$ cat src/rtl/alu3_pkg.sv
// rtl/alu3_pkg.sv - shared types and constants for the 3-bit accumulate controller
//
// Contents:
//   ALU3_WIDTH    default accumulator/operand width
//   alu3_op_e     command opcodes (NOP, LOAD, ADD, CLEAR)
//   alu3_state_e  sequencer states (IDLE, EXEC, HOLD)
package alu3_pkg;

  localparam int ALU3_WIDTH = 3;

  typedef enum logic [1:0] {
    OP_NOP   = 2'b00,
    OP_LOAD  = 2'b01,
    OP_ADD   = 2'b10,
    OP_CLEAR = 2'b11
  } alu3_op_e;

  typedef enum logic [1:0] {
    ST_IDLE = 2'b00,
    ST_EXEC = 2'b01,
    ST_HOLD = 2'b10
  } alu3_state_e;

endpackage

$ cat src/rtl/alu3_rr_arb.sv
// rtl/alu3_rr_arb.sv - 2-way round-robin arbiter (combinational, pointer kept by parent)
//
// Ports:
//   valid  in  2  request valids, bit i = requester i
//   ptr    in  1  requester favoured when both are valid
//   grant  out 2  one-hot grant, zero when no valid
module alu3_rr_arb
  import alu3_pkg::*;
(
  input  logic [1:0] valid,
  input  logic       ptr,
  output logic [1:0] grant
);

  always_comb begin
    grant = 2'b00;
    case (valid)
      2'b01:   grant = 2'b01;
      2'b10:   grant = 2'b10;
      2'b11:   grant = ptr ? 2'b10 : 2'b01;
      default: grant = 2'b00;
    endcase
  end

endmodule

$ cat src/rtl/alu3_seq_ctrl.sv
// rtl/alu3_seq_ctrl.sv - two-requester sequencer/arbiter for the 3-bit accumulator
//
// Build option: define ALU3_SAT_EN to make ADD saturate at 2^WIDTH-1 instead of wrapping.
//
// Ports:
//   Clock, Resetn                 clock (rising edge), asynchronous active-low reset
//   req0_valid/op/data/ready      requester 0 command handshake
//   req1_valid/op/data/ready      requester 1 command handshake
//   acc_q      out WIDTH          accumulator
//   carry_q    out 1              sticky carry/overflow
//   hex_nibble out 4              {carry_q, acc_q} for the 7-segment decoder
//   done       out 1              one-cycle pulse after the accumulator is updated
//   grant_id   out 1              requester of the last accepted command
//   busy       out 1              sequencer not idle
module alu3_seq_ctrl
  import alu3_pkg::*;
#(
  parameter int WIDTH       = ALU3_WIDTH,
  parameter int HOLD_CYCLES = 2
) (
  input  logic             Clock,
  input  logic             Resetn,
  input  logic             req0_valid,
  input  logic [1:0]       req0_op,
  input  logic [WIDTH-1:0] req0_data,
  output logic             req0_ready,
  input  logic             req1_valid,
  input  logic [1:0]       req1_op,
  input  logic [WIDTH-1:0] req1_data,
  output logic             req1_ready,
  output logic [WIDTH-1:0] acc_q,
  output logic             carry_q,
  output logic [3:0]       hex_nibble,
  output logic             done,
  output logic             grant_id,
  output logic             busy
);

  localparam int CW = (HOLD_CYCLES > 1) ? $clog2(HOLD_CYCLES) : 1;

  alu3_state_e      state, state_nxt;
  logic             ptr;
  logic [1:0]       grant;
  logic             accept;
  alu3_op_e         op_q;
  logic [WIDTH-1:0] data_q;
  logic [CW-1:0]    hold_cnt;
  logic             hold_last;
  logic [WIDTH:0]   sum;
  logic [WIDTH:0]   nib_full;

  alu3_rr_arb u_arb (
    .valid (  {req1_valid, req0_valid}),
    .ptr   (  ptr),
    .grant (  grant)
  );

  // Arbitration runs continuously, but a grant only counts while idle.
  assign accept    = (state == ST_IDLE) && (grant != 2'b00);
  assign hold_last = ({{(32-CW){1'b0}}, hold_cnt} == 32'(HOLD_CYCLES - 1));

  always_ff @(posedge Clock or negedge Resetn) begin
    if (!Resetn) state <= ST_IDLE;
    else         state <= state_nxt;
  end

  always_comb begin
    state_nxt  = state;
    req0_ready = 1'b0;
    req1_ready = 1'b0;
    case (state)
      ST_IDLE: begin
        req0_ready = grant[0];
        req1_ready = grant[1];
        if (accept) state_nxt = ST_EXEC;
      end
      ST_EXEC: state_nxt = (HOLD_CYCLES > 0) ? ST_HOLD : ST_IDLE;
      ST_HOLD: if (hold_last) state_nxt = ST_IDLE;
      default: state_nxt = ST_IDLE;
    endcase
  end

  always_ff @(posedge Clock or negedge Resetn) begin
    if (!Resetn) begin
      hold_cnt <= '0;
    end else if (state == ST_EXEC) begin
      hold_cnt <= '0;
    end else if (state == ST_HOLD) begin
      hold_cnt <= hold_cnt + 1'b1;
    end
  end

  // Command capture; the pointer then favours whoever was not just served.
  always_ff @(posedge Clock or negedge Resetn) begin
    if (!Resetn) begin
      op_q     <= OP_NOP;
      data_q   <= '0;
      grant_id <= 1'b0;
      ptr      <= 1'b0;
    end else if (accept) begin
      op_q     <= grant[1] ? alu3_op_e'(req1_op) : alu3_op_e'(req0_op);
      data_q   <= grant[1] ? req1_data : req0_data;
      grant_id <= grant[1];
      ptr      <= ~grant[1];
    end
  end

  assign sum = {1'b0, acc_q} + {1'b0, data_q};

  always_ff @(posedge Clock or negedge Resetn) begin
    if (!Resetn) begin
      acc_q   <= '0;
      carry_q <= 1'b0;
      done    <= 1'b0;
    end else begin
      done <= (state == ST_EXEC);
      if (state == ST_EXEC) begin
        case (op_q)
          OP_LOAD: begin
            acc_q   <= data_q;
            carry_q <= 1'b0;
          end
          OP_ADD: begin
`ifdef ALU3_SAT_EN
            acc_q   <= sum[WIDTH] ? {WIDTH{1'b1}} : sum[WIDTH-1:0];
`else
            acc_q   <= sum[WIDTH-1:0];
`endif
            carry_q <= carry_q | sum[WIDTH];
          end
          OP_CLEAR: begin
            acc_q   <= '0;
            carry_q <= 1'b0;
          end
          default: ;
        endcase
      end
    end
  end

  assign nib_full   = {carry_q, acc_q};
  assign hex_nibble = 4'(nib_full);
  assign busy       = (state != ST_IDLE);

endmodule

$ cat config.mk
export PLATFORM = asap7
export DESIGN_NAME = alu3_seq_ctrl
export DESIGN_NICKNAME = d
export VERILOG_FILES = /design/src/rtl/alu3_pkg.sv /design/src/rtl/alu3_rr_arb.sv /design/src/rtl/alu3_seq_ctrl.sv
export SDC_FILE = /design/constraint.sdc
export NUM_CORES = 1
export LEC_CHECK = 0
export ABC_AREA = 1
export BUFFER_PORTS_ARGS = -buffer_cell BUFx2_ASAP7_75t_R
export CORE_MARGIN = 3
export CORE_UTILIZATION = 48
export CORNER = WC
export CTS_CLUSTER_DIAMETER = 40
export DETAILED_ROUTE_END_ITERATION = 8
export GPL_TIMING_DRIVEN = 0
export PLACE_DENSITY_LB_ADDON = 0.2
export SYNTH_ARGS = -nofsm -noshare
export SYNTH_HDL_FRONTEND = slang
export SYNTH_SLANG_ARGS = --single-unit
$ cat constraint.sdc
# times in ps, capacitances in fF
create_clock -name Clock -period 310 [get_ports Clock]
set_clock_uncertainty 20 [all_clocks]
set_input_delay 0 -clock Clock [delete_from_list [all_inputs] [get_ports Clock]]
set_output_delay 0 -clock Clock [all_outputs]
set_load 2 [all_outputs]
==> out/summary.txt, run 1 <==
Worst Tran Pin Value: 100.4 ps
Yosys warning total: 1
post-route cell area: 22.25 um2
vias in the first global route: 1214
proportion of layout cells with a drive suffix above 1: 61.03%
Clk pwr share: 6.4%
Final Hold Viols: 0
commonest non-fill, non-tap cell in the layout: BUFx2
combinational power share: 67.8%
post-synth top area cell: DFFASRHQNx1
Internal: 207.1 uW
GP Congestion: 0.5009
post-route setup TNS: -279.6 ps
pwr/cell area: 16540 nW/um2
Worst EP required: 324 ps
worst setup path start: ptr
routed via count: 1156
Mapped Cells: 108
Mean Syn Cell Area: 0.1324 um2
status: finished with violations
CORE AREA: 27.70 um2
final non-filler cell total: 233
Max Slew Vio Count: 0
drt pass-1 iters: 4
M2 Routed Length: 108 um
sequential share of the synthesized area: 39.76%
grt ovf: 0
CTS Sinks: 15
All-Layer GR Usage: 3.213%
FF+latch count, synth: 15
final setup vio count: 11
critical path type: flop to flop
Final WS setup: -36.36 ps
min Tclk post-route: 346.4 ps
worst flop-to-flop path endpoint: grant_id
Seq pwr share: 25.9%
first-pass GRT wire length: 559 um
Worst-path clk slew: 40 ps
worst hold path type: input pin to flop
Worst Hold Slack: 3.272 ps
CTS Root Cell: BUFx2
largest net degree at the start of global routing: 16
Leak: 0.2317 uW
post-place setup slack: -49.13 ps
final WL: 351 um
die width: 11.46 um
Layout fillers: 129
Clk Latency, worst-skew pair: 62 ps
Ports: 27
max-cap violation count: 0
max_slew headroom: 68.63%
Area Growth Syn to Fin: 55.56%
Post-DRT Antenna Nets: 0
chip height: 11.46 um
DP Cell Count: 186
r2r startpoint: ptr
# rows: 19
CP Max Fanout: 7
detailed placement HPWL: 248.5 um
M3 Resource Use GR: 6.815%
sw power: 160.6 uW
synth unique cells: 25
Iter 0 DRT Violations: 7
CP Launch Type: flop
drt drc: 0
WL M3: 172 um
Via density: 4.961
Starting Density: 51.63%
Synth top area share: 39.76%
Port Buf Inserts: 26
Syn Std Cell Area: 14.30 um2
Ant. Diodes: 0
maximum vdd drop: 0.01130 V
Worst EP arrival: 360 ps
R2R depth: 5
GRT M4 Usage: 2.855%
busiest grt layer: M3
die footprint: 131.3 um2
most frequent cells in the layout: BUFx2 (69), INVx1 (15), DFFASRHQNx1 (15), TIEHIx1 (15), NAND2x2 (12)
RSZ-0062 raised after global routing: true
area post-placement: 17.96 um2
crit end category: flop
WL per Instance: 1.506 um
CP endpoint: grant_id
htree depth: 1
failing checks: setup timing
crit share post-route: 111.7%
worst reg-to-reg setup slack: -36 ps
CTS tree: done
clk buf depth: 2
fmax: 2887 MHz
Net Sw Frac: 43.64%
synth top area cells: DFFASRHQNx1 (40%), NAND2x1 (7.3%), AND2x2 (6.7%), OAI21x1 (6.5%), INVx1 (6.4%)
M2 GRT Util: 5.051%
M4 Routed Length: 62 um
final net count: 211
TritonCTS Buffers: 3
==> cells by family (layout without fill, tap and decap cells) <==
logic type      after synthesis  after routing  synth area share (%)
other cells                   1             15                0.3058
compound gates               21             21                 16.72
flops                        15             15                 39.76
simple gates                 38             38                 26.30
fa+ha+maj                     2              2                 2.345
buf+inv                      29            102                 12.33
xor+xnor                      2              2                 2.243
==> worst max-delay path: stages, from the launching register on <==
cell and delay (ps):
DFFASRHQNx1 123, OAI21x1 46, AOI21x1 29, BUFx12 50, INVx11 18, AO21x2 31
==> per-stage QoR <==
stage	power, uW	util (%)
floorplan	258.1	-
global placement	291.7	64.84
detailed placement	296.0	64.84
CTS	342.1	76.32
global route	385.7	80.32
finish	368.0	80.32
==> state kept, by name, summed over array words and instances, names as in the netlist, 2 cells and up <==
register  count
acc_q         3
data_q        3
op_q          2
state         2
==> per-layer routing <==
layer | vias to the layer above | part of all wire, %
M7 | - | 0
M6 | 0 | 0
M5 | 0 | 2.0
M4 | 8 | 18
M3 | 54 | 49
M2 | 619 | 31
M1 | 475 | -
==> Yosys cell counts, drive strengths merged <==
cell	number
INV	24
NAND2	17
DFFASRHQN	15
AND2	12
OAI21	8
NOR2	7
AOI21	6
BUF	5
AO21	4
AOI22	2
XOR2	2
AND3	1
FA	1
MAJ	1
OA21	1
OR2	1
TIEHI	1
==> final cells by class <==
cell class              count  area, um2  area share, %
repair buffers             69      5.322          23.92
clock buffers               4     0.2916          1.311
plain buffers               5     0.5249          2.359
multi-input cells          63      7.275          32.70
tie cells                  15     0.6561          2.949
well taps                  38      1.108          4.980
flip-flops and latches     15      5.686          25.56
inverters                  24      1.385          6.225
==> worst min-delay path by stage <==
stage	slack (ps)	to	from	cells after the start
after floorplan	-48	acc_q[0]	Resetn	0
after global routing	7	op_q[0]	req1_op[0]	5
after CTS	0.4	op_q[0]	req1_op[0]	5
final	3	op_q[0]	req1_op[0]	5
after detailed placement	-0.5	acc_q[1]	Resetn	1
after global placement	-2	acc_q[1]	Resetn	1
==> power by group through the flow <==
stage	clock network (uW)	logic [uW]	registers (uW)
after global placement	0	195	96.5
final	23.5	249	95.1
after CTS	23.7	224	94.9
after floorplan	0	163	94.8
after global routing	25.2	264	97.0
after detailed placement	0	199	97.4
==> what timing repair did <==
item | CTS | global route
pin swaps | 7 | 13
hold endpoints to repair | 22 | 0
endpoints found under the setup margin | 12 | 14
gates resized for setup | 7 | 17
gates cloned | 0 | 0
hold buffers | 26 | 0
setup buffers | 11 | 7
Power figures use the tool's default switching activity.
==> inputs of run 2 (changes only) <==
--- a/config.mk
+++ b/config.mk
@@ -13,6 +13,7 @@
 export CTS_CLUSTER_DIAMETER = 40
 export DETAILED_ROUTE_END_ITERATION = 8
 export GPL_TIMING_DRIVEN = 0
+export MAX_ROUTING_LAYER = M5
 export PLACE_DENSITY_LB_ADDON = 0.2
 export SYNTH_ARGS = -nofsm -noshare
 export SYNTH_HDL_FRONTEND = slang
==> out/summary.txt, run 2 (same netlist as run 1, synthesis figures left out) <==
failing checks: setup timing (unchanged)
Starting Density: 51.63% (unchanged)
Iter 0 DRT Violations: 6 (was 7)
critical path type: flop to flop (unchanged)
Area Growth Syn to Fin: 55.56% (unchanged)
FF+latch area: 5.686 um2 (unchanged)
Port Buf Inserts: 26 (unchanged)
Post-DRT Antenna Nets: 0 (unchanged)
Worst EP required: 324 ps (about the same)
WL per Instance: 1.506 um (unchanged)
cells along the critical path: OAI21x1 > AOI21x1 > BUFx12 > INVx11 > AO21x2 (unchanged)
most frequent cells in the layout: BUFx2 (69), INVx1 (15), DFFASRHQNx1 (15), TIEHIx1 (15), NAND2x2 (12) (unchanged)
final net count: 211 (unchanged)
htree depth: 1 (unchanged)
Ports: 27 (unchanged)
Leak: 0.2317 uW (unchanged)
max-cap violation count: 0 (unchanged)
CTS Sinks: 15 (unchanged)
Clk Latency, worst-skew pair: 62 ps (about the same)
max_slew headroom: 68.63% (about the same)
grt ovf: 0 (unchanged)
detailed placement HPWL: 248.5 um (unchanged)
Ant. Diodes: 0 (unchanged)
# rows: 19 (unchanged)
Pwr Total: 368.0 uW (about the same)
TritonCTS Buffers: 3 (unchanged)
pwr/cell area: 16540 nW/um2 (about the same)
routed via count: 1156 (unchanged)
Final WS setup: -36.39 ps (was -36.36 ps)
CTS Root Cell: BUFx2 (unchanged)
Worst EP arrival: 360 ps (about the same)
area of the multi-input gates: 7.275 um2 (unchanged)
Layout fillers: 129 (unchanged)
CTS tree: done (unchanged)
All-Layer GR Usage: 4.181% (was 3.213%)
crit end category: flop (unchanged)
CP Max Fanout: 7 (unchanged)
drt drc: 0 (unchanged)
maximum vdd drop: 0.01130 V (about the same)
critical path's slowest cell: DFFASRHQNx1 (unchanged)
largest net degree at the start of global routing: 16 (unchanged)
crit share post-route: 111.7% (about the same)
commonest non-fill, non-tap cell in the layout: BUFx2 (unchanged)
Worst Tran Pin Value: 100.4 ps (about the same)
RSZ-0062 raised after global routing: true (unchanged)
min Tclk post-route: 346.4 ps (about the same)
proportion of layout cells with a drive suffix above 1: 61.03% (unchanged)
final WL: 351 um (unchanged)
Worst path max stage delay: 123 ps (about the same)
GP Congestion: 0.5343 (was 0.5009)
chip height: 11.46 um (unchanged)
die footprint: 131.3 um2 (unchanged)
Largest regs: acc_q: 3 flops, data_q: 3 flops (unchanged)
clk buf depth: 2 (unchanged)
Crit path max-delay family: flip-flops (unchanged)
CORE AREA: 27.70 um2 (unchanged)
Max Slew Vio Count: 0 (unchanged)
CP Launch Type: flop (unchanged)
vias in the first global route: 1208 (was 1214)
worst hold path type: input pin to flop (unchanged)
fmax: 2887 MHz (about the same)
final setup vio count: 11 (unchanged)
first-pass GRT wire length: 562 um (was 559 um)
Via density: 4.961 (unchanged)
Worst-path clk slew: 40 ps (about the same)
fin util: 80.32% (unchanged)
Final Hold Viols: 0 (unchanged)
drt pass-1 iters: 4 (unchanged)
die width: 11.46 um (unchanged)
worst path bufs/invs: 2 (unchanged)
status: finished with violations (unchanged)
## run 2: final cells by class
type / count / share of cell area [%]
tie: 15 / 2.949
clock buffer: 4 / 1.311
multi-input combinational: 63 / 32.70
timing repair buffer: 69 / 23.92
tap: 38 / 4.980
inverter: 24 / 6.225
buffer: 5 / 2.359
sequential: 15 / 25.56
## run 2: worst reg2reg max path: cells and delay by family, from the launching register on
family | cells | stage delay [ps]
flip-flops | 1 | 123
AO/OA/AOI/OAI | 3 | 107
buffers and inverters | 2 | 69
## run 2: path summary, 6_finish.rpt
| check | cells past startpoint | start | to | slack, ps |
|---|---|---|---|---|
| max in group asynchronous | 5 | Resetn | op_q[0] | 225 |
| worst min-delay path | 5 | req1_op[0] | op_q[0] | 3 |
| worst min register to register | 1 | carry_q | carry_q | 63 |
| worst max register to register | 5 | ptr | grant_id | -36 |
| min in group asynchronous | 5 | Resetn | acc_q[1] | 9 |
| worst max-delay path | 5 | ptr | grant_id | -36 |
## run 2: per-layer routing
layer  up-vias  global-route usage, %  wire length, um
M1         475                      -                -
M2         625                  5.154              111
M3          50                  6.793              172
M4           6                  2.736               59
M5           0                  1.019                7
M6           0                      -                0
M7           -                      -                0
## run 2: power breakdown
group / switching [uW] / internal (uW)
Combinational: 128 / 121
Sequential: 19.3 / 75.8
Clock: 13.3 / 10.2
Total: 161 / 207
## run 2: per-stage QoR
stage | setup TNS, ps | hold WS, ps | worst slack [ps] | cells | cell area [um2]
2_1_floorplan | -205.3 | -48.25 | -41.19 | 122 | 14.96
3_3_place_gp | -303.5 | -1.632 | -43.25 | 186 | 17.96
3_5_place_dp | -361.2 | -0.4876 | -49.17 | 186 | 17.96
4_1_cts | -189.7 | 0.4001 | -27.06 | 227 | 21.14
5_1_grt | -410.2 | 6.741 | -49.43 | 233 | 22.25
6_report | -279.6 | 2.963 | -36.39 | 233 | 22.25
## run 2: what timing repair did
action	in CTS	in global routing
setup buffers	11	7
hold buffers	26	0
gates resized for setup	7	17
hold endpoints to repair	22	0
pin swaps	7	13
endpoints found under the setup margin	12	14
==> inputs of run 3 (changes only) <==
--- a/config.mk
+++ b/config.mk
@@ -15,6 +15,7 @@
 export GPL_TIMING_DRIVEN = 0
 export MAX_ROUTING_LAYER = M5
 export PLACE_DENSITY_LB_ADDON = 0.2
+export RECOVER_POWER = 100
 export SYNTH_ARGS = -nofsm -noshare
 export SYNTH_HDL_FRONTEND = slang
 export SYNTH_SLANG_ARGS = --single-unit
==> out/summary.txt, run 3 (same netlist as run 1, synthesis figures left out) <==
status: finished with violations (unchanged)
failing checks: setup timing (unchanged)
worst setup path start: state[1] (was ptr)
routed via count: 1148 (was 1156)
drt drc: 0 (unchanged)
Via density: 4.927 (was 4.961)
Port Buf Inserts: 26 (unchanged)
Hold Crit Depth: 5 (unchanged)
crit end category: flop (unchanged)
Area Growth Syn to Fin: 54.94% (was 55.56%)
worst hold path type: input pin to flop (unchanged)
worst reg-to-reg setup slack: -34 ps (was -36 ps)
M3 Resource Use GR: 6.793% (unchanged)
CORE AREA: 27.70 um2 (unchanged)
max_slew headroom: 68.58% (was 68.63%)
final setup vio count: 10 (was 11)
critical path type: flop to flop (unchanged)
CP Launch Type: flop (unchanged)
Max Slew Vio Count: 0 (unchanged)
drt pass-1 iters: 4 (unchanged)
Largest regs: acc_q: 3 flops, data_q: 3 flops (unchanged)
RSZ-0062 raised after global routing: true (unchanged)
die footprint: 131.3 um2 (unchanged)
maximum vdd drop: 0.01097 V (was 0.01130 V)
GP Congestion: 0.5343 (unchanged)
Post-DRT Antenna Nets: 0 (unchanged)
worst flop-to-flop path endpoint: op_q[1] (was grant_id)
clk buf depth: 2 (unchanged)
Final WS setup: -33.92 ps (was -36.39 ps)
crit share post-route: 110.9% (was 111.7%)
Starting Density: 51.63% (unchanged)
busiest grt layer: M3 (unchanged)
commonest non-fill, non-tap cell in the layout: BUFx2 (unchanged)
first-pass GRT wire length: 562 um (unchanged)
M2 GRT Util: 5.154% (unchanged)
All-Layer GR Usage: 4.181% (unchanged)
Worst Tran Pin Value: 100.5 ps (was 100.4 ps)
area post-placement: 17.96 um2 (unchanged)
pwr/cell area: 16460 nW/um2 (was 16540 nW/um2)
r2r startpoint: state[1] (was ptr)
largest net degree at the start of global routing: 16 (unchanged)
grt ovf: 0 (unchanged)
# rows: 19 (unchanged)
proportion of layout cells with a drive suffix above 1: 60.51% (was 61.03%)
post-route cell area: 22.16 um2 (was 22.25 um2)
most frequent cells in the layout: BUFx2 (70), INVx1 (16), DFFASRHQNx1 (15), TIEHIx1 (15) (was BUFx2 (69), INVx1 (15), DFFASRHQNx1 (15), TIEHIx1 (15), NAND2x2 (12))
combinational power share: 67.7% (was 67.8%)
Worst-path clk slew: 39 ps (was 40 ps)
worst hold start: req1_op[0] (unchanged)
Net Sw Frac: 43.76% (was 43.64%)
Iter 0 DRT Violations: 3 (was 6)
post-route setup TNS: -271.9 ps (was -279.6 ps)
Ant. Diodes: 0 (unchanged)
Seq pwr share: 25.8% (was 25.9%)
Worst EP arrival: 360 ps (about the same)
WL per Instance: 1.502 um (was 1.506 um)
chip height: 11.46 um (unchanged)
Leak: 0.2298 uW (was 0.2317 uW)
fmax: 2908 MHz (was 2887 MHz)
CP Max Fanout: 7 (unchanged)
CTS Sinks: 15 (unchanged)
max-cap violation count: 0 (unchanged)
GRT M4 Usage: 2.736% (unchanged)
TritonCTS Buffers: 3 (unchanged)
final net count: 211 (unchanged)
worst hold endpoint: op_q[0] (unchanged)
htree depth: 1 (unchanged)
sw power: 159.6 uW (was 160.6 uW)
vias in the first global route: 1208 (unchanged)
min Tclk post-route: 343.9 ps (was 346.4 ps)
Clk pwr share: 6.5% (was 6.4%)
R2R depth: 7 (was 5)
CTS Root Cell: BUFx2 (unchanged)
die width: 11.46 um (unchanged)
Internal: 204.9 uW (was 207.1 uW)
Worst EP required: 326 ps (was 324 ps)
CTS tree: done (unchanged)
final WL: 350 um (was 351 um)
Final Hold Viols: 0 (unchanged)
Ports: 27 (unchanged)
detailed placement HPWL: 248.5 um (unchanged)
Clk Latency, worst-skew pair: 62 ps (about the same)
[run 3: cell count changes in the layout (fill, tap and decap cells not counted)]
cell	change
AND2x4	-1
AND2x2	+1
INVx1	+1
INVx2	-1
BUFx3	-1
BUFx2	+1
[run 3: worst max path at each step]
stage / end / slack [ps] / depth (start not counted)
finish: op_q[1] / -34 / 7
global route: acc_q[2] / -49 / 7
CTS: acc_q[2] / -27 / 7
detailed placement: acc_q[2] / -49 / 7
global placement: carry_q / -43 / 6
floorplan: acc_q[2] / -41 / 7
[run 3: critical path, stage by stage (launching register included)]
cell and delay, ps:
DFFASRHQNx1 106, AND2x2 54, INVx4 19, AOI21x1 17, BUFx12 50, INVx11 18
NAND2x2 17, NAND2x2 16
[run 3: power groups by stage]
stage               Sequential, uW  Clock (uW)  Combinational, uW
floorplan                     94.8           0                163
global placement              96.5           0                195
detailed placement            97.4           0                199
CTS                           94.9        23.7                224
global route                  96.0        25.2                261
finish                        94.1        23.5                247
[run 3: cell type report]
cell class,instances,area (um2)
repair buffers,69,5.307
clock buffers,4,0.2916
multi-input cells,63,7.217
well taps,38,1.108
flip-flops and latches,15,5.686
tie cells,15,0.6561
inverters,24,1.371
fillers,132,5.540
plain buffers,5,0.5249
[run 3: routing by layer]
metal / vias to the layer above / wire (um)
M1: 475 / -
M2: 620 / 111
M3: 47 / 171
M4: 6 / 59
M5: 0 / 7
M6: 0 / 0
M7: - / 0
[run 3: stage by stage]
step | hold slack [ps] | std cells | setup WS (ps) | utilization, % | power, uW
finish | 2.573 | 233 | -33.92 | 80.00 | 364.7
global route | 6.741 | 233 | -49.43 | 80.00 | 382.4
floorplan | -48.25 | 122 | -41.19 | - | 258.1
global placement | -1.632 | 186 | -43.25 | 64.84 | 291.7
detailed placement | -0.4876 | 186 | -49.17 | 64.84 | 295.9
CTS | 0.4001 | 227 | -27.06 | 76.32 | 342.1
[run 3: what timing repair did]
action,CTS,global route
endpoints found under the hold margin,22,0
setup buffers,11,7
resized for setup,7,17
setup endpoints to repair,12,14
hold buffers,26,0
pin swaps,7,13
